`src/rtl/ccr_pkg.sv`:
```
// rtl/ccr_pkg.sv - condition-code enum, CCR flag positions and DBcc state encoding
package ccr_pkg;

    localparam int unsigned CCR_W = 5;

    localparam int unsigned X_BIT = 4;
    localparam int unsigned N_BIT = 3;
    localparam int unsigned Z_BIT = 2;
    localparam int unsigned V_BIT = 1;
    localparam int unsigned C_BIT = 0;

    typedef enum logic [3:0] {
        CC_T  = 4'd0,
        CC_F  = 4'd1,
        CC_HI = 4'd2,
        CC_LS = 4'd3,
        CC_CC = 4'd4,
        CC_CS = 4'd5,
        CC_NE = 4'd6,
        CC_EQ = 4'd7,
        CC_VC = 4'd8,
        CC_VS = 4'd9,
        CC_PL = 4'd10,
        CC_MI = 4'd11,
        CC_GE = 4'd12,
        CC_LT = 4'd13,
        CC_GT = 4'd14,
        CC_LE = 4'd15
    } cc_cond_e;

    typedef enum logic {
        DB_IDLE = 1'b0,
        DB_EVAL = 1'b1
    } dbcc_state_e;

endpackage

```
`src/rtl/ccr_cond_eval.sv`:
```
// rtl/ccr_cond_eval.sv - combinational 68k condition decode over N,Z,V,C (nzvc[3:0]); cond in, cond_true out
module ccr_cond_eval
    import ccr_pkg::*;
(
    input  logic [3:0] nzvc,
    input  logic [3:0] cond,
    output logic       cond_true
);

    logic f_n;
    logic f_z;
    logic f_v;
    logic f_c;

    assign f_n = nzvc[N_BIT];
    assign f_z = nzvc[Z_BIT];
    assign f_v = nzvc[V_BIT];
    assign f_c = nzvc[C_BIT];

    always_comb begin
        cond_true = 1'b0;
        case (cc_cond_e'(cond))
            CC_T:    cond_true = 1'b1;
            CC_F:    cond_true = 1'b0;
            CC_HI:   cond_true = !f_c && !f_z;
            CC_LS:   cond_true = f_c || f_z;
            CC_CC:   cond_true = !f_c;
            CC_CS:   cond_true = f_c;
            CC_NE:   cond_true = !f_z;
            CC_EQ:   cond_true = f_z;
            CC_VC:   cond_true = !f_v;
            CC_VS:   cond_true = f_v;
            CC_PL:   cond_true = !f_n;
            CC_MI:   cond_true = f_n;
            CC_GE:   cond_true = (f_n == f_v);
            CC_LT:   cond_true = (f_n != f_v);
            CC_GT:   cond_true = !f_z && (f_n == f_v);
            CC_LE:   cond_true = f_z || (f_n != f_v);
            default: cond_true = 1'b0;
        endcase
    end

endmodule

```
`src/rtl/ccr_unit.sv`:
```
// rtl/ccr_unit.sv - CCR register, cond_true decode and DBcc loop counter (DBcc present only with CCR_DBCC_EN)
module ccr_unit
    import ccr_pkg::*;
#(
    parameter int CNT_BITS = 16
) (
    input  logic                clk,
    input  logic                rst_n,
    input  logic                alu_c,
    input  logic                alu_z,
    input  logic                alu_v,
    input  logic                alu_n,
    input  logic                upd_valid,
    input  logic [4:0]          upd_mask,
    input  logic                z_sticky,
    input  logic                ccr_wr,
    input  logic [4:0]          ccr_wdata,
    input  logic [3:0]          cond,
    output logic [4:0]          ccr,
    output logic                cond_true,
    input  logic                dbcc_load,
    input  logic [CNT_BITS-1:0] dbcc_init,
    input  logic                dbcc_go,
    input  logic [3:0]          dbcc_cond,
    output logic                dbcc_done,
    output logic                dbcc_branch,
    output logic [CNT_BITS-1:0] dbcc_count
);

    logic [CCR_W-1:0] ccr_q;
    logic [CCR_W-1:0] ccr_d;

    always_comb begin
        ccr_d = ccr_q;
        if (ccr_wr) begin
            ccr_d = ccr_wdata;
        end else if (upd_valid) begin
            if (upd_mask[X_BIT]) ccr_d[X_BIT] = alu_c;
            if (upd_mask[N_BIT]) ccr_d[N_BIT] = alu_n;
            // Extended-precision ops accumulate Z across words: it can only be cleared.
            if (upd_mask[Z_BIT]) ccr_d[Z_BIT] = z_sticky ? (ccr_q[Z_BIT] & alu_z) : alu_z;
            if (upd_mask[V_BIT]) ccr_d[V_BIT] = alu_v;
            if (upd_mask[C_BIT]) ccr_d[C_BIT] = alu_c;
        end
    end

    always_ff @(posedge clk or negedge rst_n) begin
        if (!rst_n) begin
            ccr_q <= '0;
        end else begin
            ccr_q <= ccr_d;
        end
    end

    assign ccr = ccr_q;

    ccr_cond_eval u_cond_eval (
        .nzvc      (ccr_q[3:0]),
        .cond      (cond),
        .cond_true (cond_true)
    );

`ifdef CCR_DBCC_EN

    dbcc_state_e         state_q;
    dbcc_state_e         state_d;
    logic [3:0]          dcond_q;
    logic [3:0]          dcond_d;
    logic [CNT_BITS-1:0] cnt_q;
    logic [CNT_BITS-1:0] cnt_d;
    logic                step_true;
    logic                branch_d;

    // Evaluated against ccr_q in the EVAL cycle, so a flag update landing
    // on the same edge as dbcc_go is already visible here.
    ccr_cond_eval u_dbcc_eval (
        .nzvc      (ccr_q[3:0]),
        .cond      (dcond_q),
        .cond_true (step_true)
    );

    always_comb begin
        state_d  = state_q;
        dcond_d  = dcond_q;
        cnt_d    = cnt_q;
        branch_d = 1'b0;
        case (state_q)
            DB_IDLE: begin
                if (dbcc_go) begin
                    dcond_d = dbcc_cond;
                    state_d = DB_EVAL;
                end
            end
            DB_EVAL: begin
                state_d = DB_IDLE;
                if (!step_true) begin
                    cnt_d    = cnt_q - CNT_BITS'(1);
                    // Falling through happens when the decrement wraps 0 -> all-ones.
                    branch_d = (cnt_q != '0);
                end
            end
            default: state_d = DB_IDLE;
        endcase
        if (dbcc_load) begin
            cnt_d = dbcc_init;
        end
    end

    always_ff @(posedge clk or negedge rst_n) begin
        if (!rst_n) begin
            state_q <= DB_IDLE;
            dcond_q <= '0;
            cnt_q   <= '0;
        end else begin
            state_q <= state_d;
            dcond_q <= dcond_d;
            cnt_q   <= cnt_d;
        end
    end

    assign dbcc_done   = (state_q == DB_EVAL);
    assign dbcc_branch = branch_d;
    assign dbcc_count  = cnt_q;

`else

    logic dbcc_inputs_unused;

    assign dbcc_inputs_unused = ^{dbcc_load, dbcc_init, dbcc_go, dbcc_cond};
    assign dbcc_done          = 1'b0;
    assign dbcc_branch        = 1'b0;
    assign dbcc_count         = '0;

`endif

endmodule
```
`config.mk`:
```
export PLATFORM = ihp-sg13g2
export DESIGN_NAME = ccr_unit
export DESIGN_NICKNAME = d
export VERILOG_FILES = /design/src/rtl/ccr_pkg.sv /design/src/rtl/ccr_cond_eval.sv /design/src/rtl/ccr_unit.sv
export SDC_FILE = /design/constraint.sdc
export NUM_CORES = 1
export LEC_CHECK = 0
export ABC_AREA = 1
export BUFFER_PORTS_ARGS = -buffer_cell sg13g2_buf_2
export CAP_MARGIN = 5
export CORE_AREA = 18 18 81 84
export CTS_BUF_LIST = sg13g2_buf_8
export DETAILED_ROUTE_END_ITERATION = 6
export DIE_AREA = 0 0 99 102
export PLACE_DENSITY = 0.67
export SKIP_CTS_REPAIR_TIMING = 1
export SYNTH_ARGS = -nofsm -noshare
export SYNTH_HDL_FRONTEND = slang
export SYNTH_SLANG_ARGS = --single-unit
```
`constraint.sdc`:
```
create_clock -name clk -period 0.8 [get_ports clk]
set_input_delay 0.08 -clock clk [delete_from_list [all_inputs] [get_ports clk]]
set_output_delay 0.08 -clock clk [all_outputs]
set_load 0.005 [all_outputs]
```
==> results.cfg <==
[critical_path]
rr_worst_depth = 4
crit_type = flop to primary output
cp_max_fo = 5
required_ns = 0.72
cp_common_cell = nand2_1
timing.rr.start = ccr[1]$_DFFE_PN0P_
critPathArrivalTime_ns = 0.78
critPathLaunch = ccr[1]$_DFFE_PN0P_
slowest_delay_ns = 0.20
cp-start-kind = flop
critical-path-slowest-cell = dfrbpq_2
crit_chain = xor2_1, nor2_2, a21oi_2, nand2_1, nand2_1, nand2_2, buf_2
end_kind = primary output

[pwr]
power.share.clock_pct = 38.7
pwr-share-comb_pct = 19.8
p_switching_uw = 193
cellPowerDensity_nw_per_um2 = 749
swShare_pct = 20.7
leakagePower_uw = 0.173
p_int_uw = 740
power_frac_seq_pct = 41.5
peakVddDrop_v = 0.00930

[cells_and_area]
drive_above_1_share_pct = 38.5
n_antenna_cell = 0
syn_to_final_growth_pct = 40.8
nets = 163
largest_register_ffs = 5

[cts]
root_buffer = buf_8
htree_levels = 1
cts.sinks = 5
clkTransAtPathRegs_ns = 0.02
cts_tree = done
clock_latency_ns = 0.12
cts.path.max_buffers = 2
cts_buffers = 3

[timing]
rsz0062_at_grt = true
hold_violations = 0
setup_ws_ns = -0.0569
setup_viol = 1
clock_skew_ns = 0
clock.fmax_mhz = 1170
drv_fanout = 0
worstMarginPinSlew_ns = 0.0959
fin_setup_tns_ns = -0.0569
slew_headroom_pct = 96.2
hold_ws_ns = 0.124
finalCriticalPeriod_ns = 0.857
finalCritPeriodShare_pct = 107
slew_violations = 0

[placed_design]
gp_congestion = 0.546
dpl.hpwl_mm = 2.11
io_buffers = 28

[die]
fp.dieW_um = 99
core-area_um2 = 4010
row_count = 17
start_util_pct = 22.1
ios = 69
taps = 0
dieArea_um2 = 10100
chipHeight_um = 102

[run_status]
status = finished, violations left
violations = negative setup slack

[yosys]
ys.warnings.count = 1
synth_area_um2 = 885
avgSynthCellArea_um2 = 10.8
ys_seq_area_share_pct = 27.7
synth_flop_cell = dfrbpq_1
synth_cells = 82
ys_ff_latch = 5
yosysUniqueCellTypes = 19

[routing]
drt-metal2-wl_mm = 1.28
topRoutingLayerUsed = Metal4
drt_wl_total_mm = 2.37
firstDrtPassIters = 4
wl_per_cell_um = 20.3
metal4WireLength_um = 12
drtIter0Drc = 30
vias = 491
dr_wl_metal3_mm = 1.08
route.detailed.drc = 0
postRouteAntennaNets = 0
vias_per_cell = 4.20

[global_routing]
grt_pass1_vias = 537
grt_first_pass_wirelength_mm = 3.50
grt_overflow = 0
grt_max_degree = 8
antenna_found_initial = 0
grt_usage_pct = 3.35

[hold_path]
whs_path_depth = 3
worstHoldStart = ccr_wdata[2]
hold_path_class = input port to flop

[flow_run]
maxCapViolCount = 0
[path summary, 6_finish.rpt]
path                                 endpoint  slack, ns
setup / recovery                    cond_true      -0.06
max in group asynchronous  ccr[2]$_DFFE_PN0P_       0.61
hold / removal             ccr[2]$_DFFE_PN0P_       0.12
hold reg to reg            ccr[4]$_DFFE_PN0P_       0.32
min in group asynchronous  ccr[4]$_DFFE_PN0P_       0.17
setup reg to reg           ccr[1]$_DFFE_PN0P_       0.20
[layout by cell type (no fill, tap or decap), types with 4 or more instances in the layout]
cell / count
buf_1: 4
inv_1: 8
nand2_1: 14
nand2_2: 6
buf_2: 28
a21oi_1: 4
nand3_1: 6
tielo: 18
o21ai_1: 6
[cells in the mapped netlist, types with 2 or more instances]
master	instances	share of area [%]
inv_1	7	4.3
o21ai_1	6	6.1
a21oi_1	4	4.1
nand3_1	6	6.1
dfrbpq_1	5	28
nor2b_1	2	2.0
buf_1	18	15
nor2_1	4	3.3
nand2_1	14	11
inv_2	2	1.6
nand2_2	6	7.4
[power by group through the flow]
stage / registers [uW] / clock network (uW) / logic (uW)
after floorplan: 383 / 0 / 102
after global placement: 385 / 0 / 172
after detailed placement: 386 / 0 / 175
after CTS: 384 / 367 / 176
after global routing: 391 / 385 / 210
final: 388 / 361 / 184
[through the flow]
stage | setup slack, ns | cell area, um2 | util [%] | std cells | power (uW)
floorplan | 0.141 | 1010 | - | 99 | 485
global placement | 0.0301 | 1150 | 28.6 | 111 | 557
detailed placement | 0.00831 | 1150 | 28.6 | 111 | 561
CTS | -0.129 | 1220 | 30.5 | 115 | 927
global route | -0.141 | 1250 | 31.1 | 117 | 987
finish | -0.0569 | 1250 | 31.1 | 117 | 934
[final cells by class]
type	count	area, um2
fillers	306	2760
multi-input cells	48	443
clock buffers	3	70.8
clock inverters	1	5.44
flip-flops and latches	5	250
repair buffers	32	283
inverters	10	63.5
tie cells	18	131
[metal layers]
metal | up-vias | GRT usage (%)
Metal1 | 297 | -
Metal5 | - | 0
Metal2 | 190 | 8.18
Metal3 | 4 | 5.46
Metal4 | 0 | 0
[critical path, delay by kind of cell (launching register included)]
| family | cells | cell delay [ns] |
|---|---|---|
| DFF | 1 | 0.20 |
| and+or+nand+nor | 4 | 0.18 |
| xor gates and xnor gates | 1 | 0.13 |
| buffers and inverters | 1 | 0.07 |
| AOI/OAI and AO/OA | 1 | 0.06 |
[cells by family (layout without fill, tap and decap cells)]
kind of cell,count (synthesis),in the layout,synth area share [%]
xor+xnor,1,1,1.64
compound gates,13,13,14.5
simple gates,33,33,31.4
other cells,1,18,0.820
mux,1,1,2.05
flops,5,5,27.7
buf+inv,28,46,21.9
(Power assumes the default switching activity.)
